`config.mk`:
```
export PLATFORM = ihp-sg13g2
export DESIGN_NAME = operand_fetch_stage
export DESIGN_NICKNAME = d
export VERILOG_FILES = /design/src/rtl/operand_fetch_stage.sv
export SDC_FILE = /design/constraint.sdc
export NUM_CORES = 1
export LEC_CHECK = 0
export BUFFER_PORTS_ARGS = -buffer_cell sg13g2_buf_2
export CORE_AREA = 18 18 181 184
export CTS_CLUSTER_SIZE = 7
export DETAILED_ROUTE_END_ITERATION = 6
export DIE_AREA = 0 0 199 202
export GPL_ROUTABILITY_DRIVEN = 0
export PLACE_DENSITY_LB_ADDON = 0.1
export SLEW_MARGIN = 20
export SYNTH_ARGS = -nofsm -noshare
export SYNTH_HDL_FRONTEND = slang
export SYNTH_SLANG_ARGS = --single-unit
```
`constraint.sdc`:
```
create_clock -name clk -period 9.9 [get_ports clk]
set_clock_uncertainty 0.15 [all_clocks]
set_input_delay 1.98 -clock clk [delete_from_list [all_inputs] [get_ports clk]]
set_output_delay 1.98 -clock clk [all_outputs]
set_load 0.01 [all_outputs]
```
`src/rtl/operand_fetch_stage.sv`:
```
// -----------------------------------------------------------------------------
// operand_fetch_stage
//
// Decode-to-execute stage of the integer core. Drives the register file read
// addresses straight from the decoded source indices, resolves RAW hazards by
// forwarding from EX, MEM and WB, stalls on load-use (or on an EX result that is
// not yet available), and captures resolved operands plus control into a
// one-entry ID/EX register with valid/ready handshakes on both sides.
//
// Ports
//   clk, rst                       clock, asynchronous active-high reset
//   id_valid_i / id_ready_o        upstream handshake
//   id_rs1_i, id_rs2_i, id_rd_i    source / destination register indices
//   id_use_rs1_i, id_use_rs2_i     source is actually read
//   id_we_i, id_is_load_i          instruction writes rd / is a load
//   id_imm_i, id_pc_i              immediate and PC
//   raddr_a_o, raddr_b_o           register file read addresses
//   rdata_a_i, rdata_b_i           register file read data (combinational)
//   ex_fwd_valid_i, ex_fwd_data_i  EX result of the held instruction
//   mem_fwd_valid_i/_rd_i/_data_i  MEM-stage result
//   wb_we_i, wb_waddr_i, wb_wdata_i register file write port (being committed)
//   flush_i                        kill held and incoming instruction
//   ex_valid_o / ex_ready_i        downstream handshake
//   ex_rs1_data_o, ex_rs2_data_o, ex_imm_o, ex_pc_o, ex_rd_o,
//   ex_we_o, ex_is_load_o          registered operands and control
// -----------------------------------------------------------------------------
module operand_fetch_stage #(
  parameter int ADDR_WIDTH = 5,
  parameter int DATA_WIDTH = 32
) (
  input  logic                  clk,
  input  logic                  rst,

  input  logic                  id_valid_i,
  output logic                  id_ready_o,
  input  logic [ADDR_WIDTH-1:0] id_rs1_i,
  input  logic [ADDR_WIDTH-1:0] id_rs2_i,
  input  logic [ADDR_WIDTH-1:0] id_rd_i,
  input  logic                  id_use_rs1_i,
  input  logic                  id_use_rs2_i,
  input  logic                  id_we_i,
  input  logic                  id_is_load_i,
  input  logic [DATA_WIDTH-1:0] id_imm_i,
  input  logic [DATA_WIDTH-1:0] id_pc_i,

  output logic [ADDR_WIDTH-1:0] raddr_a_o,
  output logic [ADDR_WIDTH-1:0] raddr_b_o,
  input  logic [DATA_WIDTH-1:0] rdata_a_i,
  input  logic [DATA_WIDTH-1:0] rdata_b_i,

  input  logic                  ex_fwd_valid_i,
  input  logic [DATA_WIDTH-1:0] ex_fwd_data_i,
  input  logic                  mem_fwd_valid_i,
  input  logic [ADDR_WIDTH-1:0] mem_fwd_rd_i,
  input  logic [DATA_WIDTH-1:0] mem_fwd_data_i,
  input  logic                  wb_we_i,
  input  logic [ADDR_WIDTH-1:0] wb_waddr_i,
  input  logic [DATA_WIDTH-1:0] wb_wdata_i,

  input  logic                  flush_i,

  output logic                  ex_valid_o,
  input  logic                  ex_ready_i,
  output logic [DATA_WIDTH-1:0] ex_rs1_data_o,
  output logic [DATA_WIDTH-1:0] ex_rs2_data_o,
  output logic [DATA_WIDTH-1:0] ex_imm_o,
  output logic [DATA_WIDTH-1:0] ex_pc_o,
  output logic [ADDR_WIDTH-1:0] ex_rd_o,
  output logic                  ex_we_o,
  output logic                  ex_is_load_o
);

  // ID/EX register
  logic                  ex_valid_reg;
  logic [DATA_WIDTH-1:0] ex_rs1_data_reg;
  logic [DATA_WIDTH-1:0] ex_rs2_data_reg;
  logic [DATA_WIDTH-1:0] ex_imm_reg;
  logic [DATA_WIDTH-1:0] ex_pc_reg;
  logic [ADDR_WIDTH-1:0] ex_rd_reg;
  logic                  ex_we_reg;
  logic                  ex_is_load_reg;

  // Per-source views: index 0 is rs1, index 1 is rs2
  logic [1:0][ADDR_WIDTH-1:0] src_idx;
  logic [1:0]                 src_use;
  logic [1:0][DATA_WIDTH-1:0] src_rdata;
  logic [1:0][DATA_WIDTH-1:0] operand_next;
  logic [1:0]                 src_hazard;

  logic hazard;
  logic advance;
  logic capture;

  assign raddr_a_o = id_rs1_i;
  assign raddr_b_o = id_rs2_i;

  assign src_idx[0]   = id_rs1_i;
  assign src_idx[1]   = id_rs2_i;
  assign src_use[0]   = id_use_rs1_i;
  assign src_use[1]   = id_use_rs2_i;
  assign src_rdata[0] = rdata_a_i;
  assign src_rdata[1] = rdata_b_i;

  genvar gi;
  generate
    for (gi = 0; gi < 2; gi++) begin : g_src
      logic live;
      logic ex_hit;
      logic mem_hit;
      logic wb_hit;

      // An unused source neither forwards nor stalls; it just passes RF data.
      assign live    = src_use[gi] && (src_idx[gi] != '0);
      assign ex_hit  = live && ex_valid_reg && ex_we_reg && (ex_rd_reg == src_idx[gi]);
      assign mem_hit = live && mem_fwd_valid_i && (mem_fwd_rd_i == src_idx[gi]);
      // WB bypass: the RF commits on the same edge we capture, so its read
      // data is still stale this cycle.
      assign wb_hit  = live && wb_we_i && (wb_waddr_i == src_idx[gi]);

      // Youngest producer wins: EX, then MEM, then WB, then the RF.
      assign operand_next[gi] = (src_idx[gi] == '0) ? '0             :
                                ex_hit              ? ex_fwd_data_i  :
                                mem_hit             ? mem_fwd_data_i :
                                wb_hit              ? wb_wdata_i     :
                                                      src_rdata[gi];

      // A load's data is never available from EX; other producers stall
      // only until their result is flagged valid.
      assign src_hazard[gi] = ex_hit && (ex_is_load_reg || !ex_fwd_valid_i);
    end
  endgenerate

  assign hazard     = |src_hazard;
  assign advance    = !ex_valid_reg || ex_ready_i;
  assign id_ready_o = flush_i || (advance && !hazard);
  assign capture    = id_valid_i && id_ready_o;

  always_ff @(posedge clk or posedge rst) begin
    if (rst) begin
      ex_valid_reg    <= 1'b0;
      ex_rs1_data_reg <= '0;
      ex_rs2_data_reg <= '0;
      ex_imm_reg      <= '0;
      ex_pc_reg       <= '0;
      ex_rd_reg       <= '0;
      ex_we_reg       <= 1'b0;
      ex_is_load_reg  <= 1'b0;
    end else if (flush_i) begin
      // id_ready_o is forced high so upstream drops its instruction too.
      ex_valid_reg <= 1'b0;
    end else if (capture) begin
      ex_valid_reg    <= 1'b1;
      ex_rs1_data_reg <= operand_next[0];
      ex_rs2_data_reg <= operand_next[1];
      ex_imm_reg      <= id_imm_i;
      ex_pc_reg       <= id_pc_i;
      ex_rd_reg       <= id_rd_i;
      ex_we_reg       <= id_we_i;
      ex_is_load_reg  <= id_is_load_i;
    end else if (advance) begin
      // Bubble (including the load-use bubble); data fields are don't-care.
      ex_valid_reg <= 1'b0;
    end
  end

  assign ex_valid_o    = ex_valid_reg;
  assign ex_rs1_data_o = ex_rs1_data_reg;
  assign ex_rs2_data_o = ex_rs2_data_reg;
  assign ex_imm_o      = ex_imm_reg;
  assign ex_pc_o       = ex_pc_reg;
  assign ex_rd_o       = ex_rd_reg;
  assign ex_we_o       = ex_we_reg;
  assign ex_is_load_o  = ex_is_load_reg;

endmodule

```
======== After elaboration in Yosys (flattened, before gate mapping) ========
Index checks and enable logic that the tools add are counted.
operators by class
  $add $sub $neg .......................... 0
  multipliers ............................. 0
  divide/modulo/power cells ............... 0
  order comparisons ....................... 0
  equality and inequality tests ........... 6
  shift operators ......................... 0
  mux-type cells .......................... 11
  bitwise operators ....................... 1
  reductions and logical operators ........ 33
operators with widths
  cell               number
  $mux 32            8
  $eq 5x5->1         6
  $logic_and 1x1->1  20
  $logic_not 5->1    2
  $reduce_bool 5->1  2
  $logic_not 1->1    3
  $logic_or 1x1->1   3
  $mux 1             3
  $reduce_bool 3->1  1
  $reduce_and 2->1   1
  $reduce_or 2->1    1
  $not 1->1          1
word-level totals
  register bits ........................... 136
  bits in latches ......................... 0
  memory bits (writable) .................. 0
  memory bits (read-only) ................. 0
  bits of input ports ..................... 261
  output and inout port bits .............. 147
  word-level logic and storage cells ...... 59
  memories kept ........................... 0

======== Depth between registers and ports, before layout ========
Gate-level depths: netlist (run 1).
  word-level depth ........................ 13
  mapped depth ............................ 8
  mapped depth without buffers ............ 6

======== Least setup slack after synthesis (run 1) ========
Ideal clock, no wire load.
  kind .................................... input to output
  from .................................... input id_rs1_i[2]
  to ...................................... output id_ready_o
  arrival time ............................ 2551 ps
  data required time ...................... 7770 ps
  slack ................................... 5219 ps
  stages on the path ...................... 5
  buffers on the path ..................... 0
  cell sequence ........................... nor4_2 > a221oi_1 > a22oi_1 > nor2_1 > nor2_1
between the ends
  cells in the longest elaborated chain, start to end .. 10
  elaborated cells between the ends (all ways) .. 11
  those cells by class .................... eq/ne: 1; reduce/logical: 10
ends and longest elaborated chain
  what                             RTL line  text
  from (decl)                      36        input logic [ADDR_WIDTH-1:0] id_rs1_i,
  $reduce_bool 5->1                113       assign live = src_use[gi] && (src_idx[gi] != '0);
  $logic_and 1x1->1                113
  $logic_and 1x1->1 (2 in series)  114       assign ex_hit = live && ex_valid_reg && ex_we_reg && (ex_rd_reg == src_idx[gi]);
  $logic_and 1x1->1 *              114
  $logic_and 1x1->1 *              129       assign src_hazard[gi] = ex_hit && (ex_is_load_reg || !ex_fwd_valid_i);
  $reduce_or 2->1 *                133       assign hazard = |src_hazard;
  $logic_not 1->1 *                135       assign id_ready_o = flush_i || (advance && !hazard);
  $logic_and 1x1->1 *              135
  $logic_or 1x1->1 *               135
  to (decl)                        35        output logic id_ready_o,
Mark *: on every way between the ends. The rest lies on a longest branch, timed or not.

======== Worst setup path after layout (run 1) ========
Same ends and word-level chain as after synthesis.

==> results of run 1 <==
[cells in the mapped netlist]
cell / instances / area share
a21o_1: 1 / 0.00094
a21oi_1: 4 / 0.0027
a221oi_1: 4 / 0.0043
a22oi_1: 65 / 0.052
and2_1: 33 / 0.022
and4_1: 2 / 0.0021
buf_1: 34 / 0.018
buf_16: 5 / 0.017
buf_2: 16 / 0.011
buf_4: 5 / 0.0054
buf_8: 5 / 0.0087
dfrbpq_1: 136 / 0.49
inv_1: 6 / 0.0024
mux2_1: 135 / 0.18
nand2_1: 5 / 0.0027
nand2b_1: 65 / 0.043
nand3_1: 2 / 0.0013
nand4_1: 2 / 0.0016
nor2_1: 5 / 0.0027
nor2b_1: 1 / 0.00067
nor4_1: 4 / 0.0032
nor4_2: 4 / 0.0064
o21ai_1: 132 / 0.088
or2_1: 2 / 0.0013
xnor2_1: 4 / 0.0043
xor2_1: 24 / 0.026
[layout make-up]
| cell class | count | area (sq um) |
|---|---|---|
| Clock buffer | 49 | 1504 |
| Multi-Input combinational cell | 494 | 6056 |
| Fill cell | 1250 | 7789 |
| Inverter | 6 | 32.66 |
| Clock inverter | 8 | 43.55 |
| Timing Repair Buffer | 499 | 4360 |
| Sequential cell | 136 | 6662 |
[layer usage]
| metal | global-route usage | vias up | share of wire |
|---|---|---|---|
| Metal1 | - | 3613 | - |
| Metal2 | 0.2837 | 3279 | 0.49 |
| Metal3 | 0.2206 | 135 | 0.49 |
| Metal4 | 0.004946 | 0 | 0.023 |
| Metal5 | 0 | - | 0 |
[power breakdown]
part	total (mW)	internal (mW)	switching, mW
registers	0.883	0.851	0.0322
clock network	0.685	0.481	0.204
logic	0.260	0.138	0.122
total	1.83	1.47	0.358
[logic make-up (layout without fill, tap and decap cells)]
family / Yosys count / after routing / share of synthesized area
flip-flops: 136 / 136 / 0.4914
AO/OA/AOI/OAI: 206 / 206 / 0.1482
AND/OR/NAND/NOR: 125 / 125 / 0.08765
multiplexers: 135 / 135 / 0.1807
XOR/XNOR: 28 / 28 / 0.02998
buffers and inverters: 71 / 562 / 0.06209
[state kept, by name, summed over array words and instances (netlist names)]
name,flops
ex_we_o,1
ex_imm_o,32
ex_valid_o,1
ex_rd_o,5
ex_is_load_o,1
ex_pc_o,32
ex_rs2_data_o,32
ex_rs1_data_o,32
[path summary, 6_finish.rpt]
path	endpoint	slack (ps)	cells past startpoint
max	id_ready_o	4960	7
min	ex_imm_o[20]$_DFFE_PP0P_	160	1
max reg2reg	ex_imm_o[1]$_DFFE_PP0P_	7440	10
min reg2reg	ex_imm_o[20]$_DFFE_PP0P_	160	1
max in group asynchronous	ex_pc_o[3]$_DFFE_PP0P_	6700	7
min in group asynchronous	ex_pc_o[24]$_DFFE_PP0P_	1760	2
[metrics by stage]
stage,total power [mW],instance area (sq um),util,std cells
after floorplan,1.013,13560,-,701
after detailed placement,1.148,17110,0.6470,1135
after global routing,1.880,18660,0.7055,1192
final,1.828,18660,0.7055,1192
after global placement,1.144,17110,0.6470,1135
after CTS,1.830,18660,0.7055,1192
==> reports/results.txt, run 1 <==
The flow ran to the end, but the final reports show violations. The checks that failed: fanout limit. The detailed placement HPWL is 33010 um, and the clock latency on the worst-skew pair is 360 ps. The library cell used most frequently in the layout, excluding fill and tap cells, is buf_2.

The area growth from synthesis to layout is 37.60%. The synthesized area divided by synthesized cell count came out at 19.34 sq um. STA classifies the critical path startpoint as an input port. The logs give 0.4914 for the share of synthesized area occupied by flip-flops and latches and 4 for the detailed-router iteration count before antenna repair. In the layout the commonest cells are buf_2, dfrbpq_1, mux2_1. The tools report the count of final hold-check violations as 0.

The first global-routing pass estimated 56600 um of wire. The total negative slack is 0 ps, and the share of the cycle needed by the critical path after routing is 0.4985. The cell area after technology mapping is 13560 sq um, and the final wirelength is 39810 um. The global-route total usage across every layer is 0.1259, and the number of vias per cell after detailed routing is 5.895. The smallest clock period supported by the final layout is computed as 4936 ps. After detailed routing, the wire length on Metal2 is 19480 um. Traced cell by cell, the critical path runs through buf_2, nor4_2, a221oi_1, a22oi_1, nor2_1, nor2_1, buf_2.

The tools report the hold path startpoint as ex_imm_o[20]$_DFFE_PP0P_. At the worst endpoint, the required time is 7770 ps. The peak supply drop was 1.954 mV. The number of antenna violations at the first check in global routing came out at 0. TritonCTS built the clock tree.

The post-placement setup slack was 4964 ps. The number of H-tree branching levels was 5. The number of slew-limit violations in the final report was 0; the DRC violation count after routing was 0.

Setup repair after global routing left no endpoint under its margin. Summed over all nets, wire length on Metal4 after detailed routing comes to 900 um. The arrival time at the worst endpoint was 2810 ps. The maximum count of clock buffers along a single path is 3, and the number of global-route vias before repair is 7480. In this run the critical register-to-register path is launched from ex_rd_o[1]$_DFFE_PP0P_. The number of input and output port buffers inserted came out at 407.

The synthesized flop and latch total is 136, and the static power due to leakage is 638.4 nW. The initialized floorplan defines 43 standard-cell rows. Maximum single-stage delay on the critical path: 200 ps. For the number of nets in the layout, the log shows 1447. Synthesis produced a netlist with a net count of 962. For the max-slew headroom at the worst pin, the log shows 0.8122. The fraction of layout instances using a drive strength above 1 is 0.3859, and the routed length per instance is 33.39 um.

The number of buffers added by the clock tree synthesis step is 49. The tools report the number of top-level pins as 408. Buffers inserted to repair hold after CTS numbered 0.

The slew at the pin with the worst max-slew slack came out at 471.0 ps. The repair_antennas step left the layout with diodes totalling 0. The logs give 26450 sq um for the placeable core region and 4964 ps for the smallest setup slack after layout. Critical path class: input port to primary output. Clock-pin slew was measured on the worst setup and hold paths at 30 ps. The via total after detailed routing was 7027. Family with the most delay on the worst path: simple AND/OR/NAND/NOR gates. The die extent in y came out at 202 um. The number of instances resized during post-cts repair was 0. Across the run, the number of max-cap violations was 0. For the number of max-fanout violations in the final report, the log shows 1.

The tools report the post-synthesis cell count as 701. Post-CTS timing repair inserted 0 buffers for setup. The initial cell density of the core was 0.5127.

The path class of the tightest hold or removal check is flop to flop. Wire segments on Metal3 add up to 19430 um in the final route. Across the placement rows, the number of tap cells is 0.

The die outline area came out at 40200 sq um. The buffering stage count on the worst path with inverters included was 2; the worst hold margin was 162.5 ps. The count of clock tree sinks came out at 136.

Timing would allow up to 202.6 MHz. The tree is rooted in a buf_8. The number of unique standard cell types used by synthesis came out at 26. After global routing the overflow that remains totals 0. The total of endpoints with negative setup slack in the final report is 0, and the total of warnings raised by yosys is 1. The number of nets with antenna violations after routing is 0, and the overall die width is 199 um.

The worst-path maximum fanout came out at 6. Power spread over the standard cell area amounts to 97.97 nW/um^2. The tools report the origin of the worst setup path as id_rs1_i[2].

The detailed router finished its first iteration with 349 violations. The largest net degree at the start of global routing was 17. For this design, the slowest cell found on the critical path is nor4_2. The worst setup path is captured at a primary output.
No activity file was read; power rests on OpenSTA's default activity.
==> inputs of run 2 (changes only) <==
Settings changed: CORE_AREA 18 18 181 184 to 18 18 188 191, DIE_AREA 0 0 199 202 to 0 0 206 209.
Clock period 9.9 ns to 4.9 ns, I/O delays scaled along.
==> reports/results.txt, run 2 (same netlist as run 1, synthesis figures left out) <==
The family with the most delay on the worst path is simple AND/OR/NAND/NOR gates. The area used by multi-input combinational logic came out at 6056 sq um (unchanged). The static power due to leakage was 790.0 nW (+24%); the total negative slack was 0 ps (unchanged). The tools report the overall overflow remaining after global route as 0 (unchanged). For the register area, the log shows 6662 sq um (unchanged). The hold path endpoint is ex_imm_o[23]$_DFFE_PP0P_.

The count of final hold-check violations is 0 (unchanged). The worst register-to-register path begins at ex_rd_o[2]$_DFFE_PP0P_. The routed design could run at a clock period as short as 2951 ps. DRC violation count after routing: 0 (unchanged). The slowest stage of the critical path is the nor4_2 cell.

The total of endpoints with negative setup slack in the final report was 0 (unchanged); the detailed placement HPWL was 33120 um (+0.31%). The top cell types in the final layout, fill and taps aside, are buf_2, dfrbpq_1, mux2_1. The logs give 5 (unchanged) for the number of H-tree branching levels and 0 (unchanged) for the number of nets with antenna violations after routing.

CTS placed an instance of buf_8 at the clock tree root. The number of maximum-capacitance violations was 0 (unchanged); the maximum count of clock buffers along a single path was 3 (unchanged). The initial cell density of the core is 0.4705 (-0.04222). The maximum single-stage delay on the critical path was 200 ps (about the same); the clock latency on the worst-skew pair was 360 ps (about the same). The peak supply drop was 2.301 mV (+18%). The global-route total usage across every layer is 0.1193 (-0.006625). The fill cell total of the finished layout was 1433 (+15%); the largest net degree at the start of global routing was 17 (unchanged). Post-CTS clock slew at the launch and capture registers of the worst setup and hold paths: 20 ps (about the same). The arrival time at the worst endpoint came out at 1820 ps (-990 ps).

The library cell used most frequently in the layout, excluding fill and tap cells, is buf_2. The number of diodes added for antenna fixing came out at 0 (unchanged). The logs give 408 (unchanged) for the number of top-level pins and 0 (unchanged) for the number of instances resized during post-cts repair. Based on the critical path, the design can be clocked at up to 338.8 MHz.

The overall die width was 206 um (+3.5%); the number of logic stages on the critical path including buffering was 7 (unchanged). TritonCTS built the clock tree. The minimum setup slack among reg-to-reg paths came out at 2440 ps (-5000 ps). The tools report the number of global-route vias before repair as 7573 (+1.2%). The final reports fail on fanout limit. The number of vias per cell after detailed routing is 5.889 (about the same), and the die outline area is 43050 sq um (+7.1%).

The worst hold margin was 163.7 ps (+1.210 ps). The fraction of layout instances using a drive strength above 1 was 0.3867 (+0.0008389); the placeable core region was 28820 sq um (+9.0%). The post-CTS setup buffer count is 0 (unchanged), and the hold buffer count at CTS is 0 (unchanged). The routed length per instance was 33.49 um (+0.28%). Setup repair after global routing left no endpoint under its margin. The endpoint identified for the worst register-to-register timing path is ex_imm_o[2]$_DFFE_PP0P_. The power per standard cell area is 197.3 nW/um^2 (+100%), and the number of input and output port buffers inserted is 407 (unchanged). The max-slew headroom at the worst pin was 0.7073 (-0.1048). The slew at the pin with the worst max-slew slack came out at 733.8 ps (+262.8 ps). The signal on the critical path passes through buf_2, nor4_2, a221oi_1, a22oi_1, nor2_1, nor2_1, buf_2. The worst setup path is of the input port to primary output kind.

The number of slew-limit violations in the final report is 0 (unchanged). For the number of tapcells, the log shows 0 (unchanged). The tools report the via total after detailed routing as 7020 (-0.10%).

STA classifies the critical path endpoint as a primary output. The flow ran to the end, but the final reports show violations. The detailed-router iteration count before antenna repair is 4 (unchanged). The worst hold path begins at ex_imm_o[23]$_DFFE_PP0P_. The run gives 57020 um (+0.75%) as the first-pass GRT wire length. The tools report the required time at the endpoint of the critical path as 3770 ps (-4000 ps). The number of buffers added by the clock tree synthesis step was 49 (unchanged). The share of the cycle needed by the critical path after routing is 0.6023. The total power draw was 3.682 mW (+100%); the placement row count was 45 (+4.7%). The worst setup path is launched from an input port. Number of DRC markers after the initial detailed-route iteration: 332 (-4.9%).

The number of max-fanout violations in the final report was 1 (unchanged). The utilization after layout is 0.6475 (-0.05803), and the count of clock tree sinks is 136 (unchanged). Number of cells on the worst hold path: 1 (unchanged).

The run gives 39920 um (+0.28%) as the final wirelength. The die extent in y is 209 um (+3.5%), and the layout-stage area growth over the synthesis result is 37.61% (about the same). The worst hold path belongs to the class flop to flop. The tools report the number of nets in the layout as 1447 (unchanged). The number of antenna violations at the first check in global routing is 0 (unchanged). The buffering stage count on the worst path with inverters included is 2 (unchanged), and the worst-path maximum fanout is 6 (unchanged). The depth of the worst register-to-register path is 9 (-1).
## run 2: area by class of cell
type / count / area share
flip-flops and latches: 136 / 0.3570
clock buffers: 49 / 0.08060
inverters: 6 / 0.001750
repair buffers: 499 / 0.2337
multi-input cells: 494 / 0.3246
clock inverters: 8 / 0.002333
## run 2: power breakdown
part           internal [mW]  switching (mW)
Combinational          0.278           0.245
Clock                  0.971           0.402
Sequential              1.72          0.0659
## run 2: worst max-delay path by stage
| stage | from | to | slack [ps] |
|---|---|---|---|
| final | id_rs1_i[2] | id_ready_o | 1950 |
| after CTS | id_rs1_i[2] | id_ready_o | 1940 |
| after global routing | id_rs1_i[2] | ex_pc_o[25]$_DFFE_PP0P_ | 1860 |
| after floorplan | rst | ex_imm_o[0]$_DFFE_PP0P_ | 1240 |
| after global placement | id_rs1_i[2] | ex_pc_o[28]$_DFFE_PP0P_ | 1730 |
| after detailed placement | id_rs1_i[2] | ex_imm_o[3]$_DFFE_PP0P_ | 1580 |
## run 2: worst reg2reg max path, delay by kind of cell, from the launching register on
kind	cells	stage delay, ps
AO/OA/AOI/OAI	3	710
buffers and inverters	4	920
flip-flops	1	240
multiplexers	1	210
AND/OR/NAND/NOR	1	130
## run 2: per-stage QoR
stage                     cells  instance area, sq um  setup WS, ps
after global placement     1135                 17110          1735
after detailed placement   1135                 17110          1582
after global routing       1192                 18660          1861
after CTS                  1192                 18660          1943
after floorplan             701                 13560          1240
final                      1192                 18660          1949
## run 2: metal layers
layer | routed length, um | vias up | track usage
Metal1 | - | 3613 | -
Metal2 | 19890 | 3282 | 0.2789
Metal3 | 19100 | 123 | 0.2038
Metal4 | 913 | 2 | 0.001214
Metal5 | 11 | - | 0
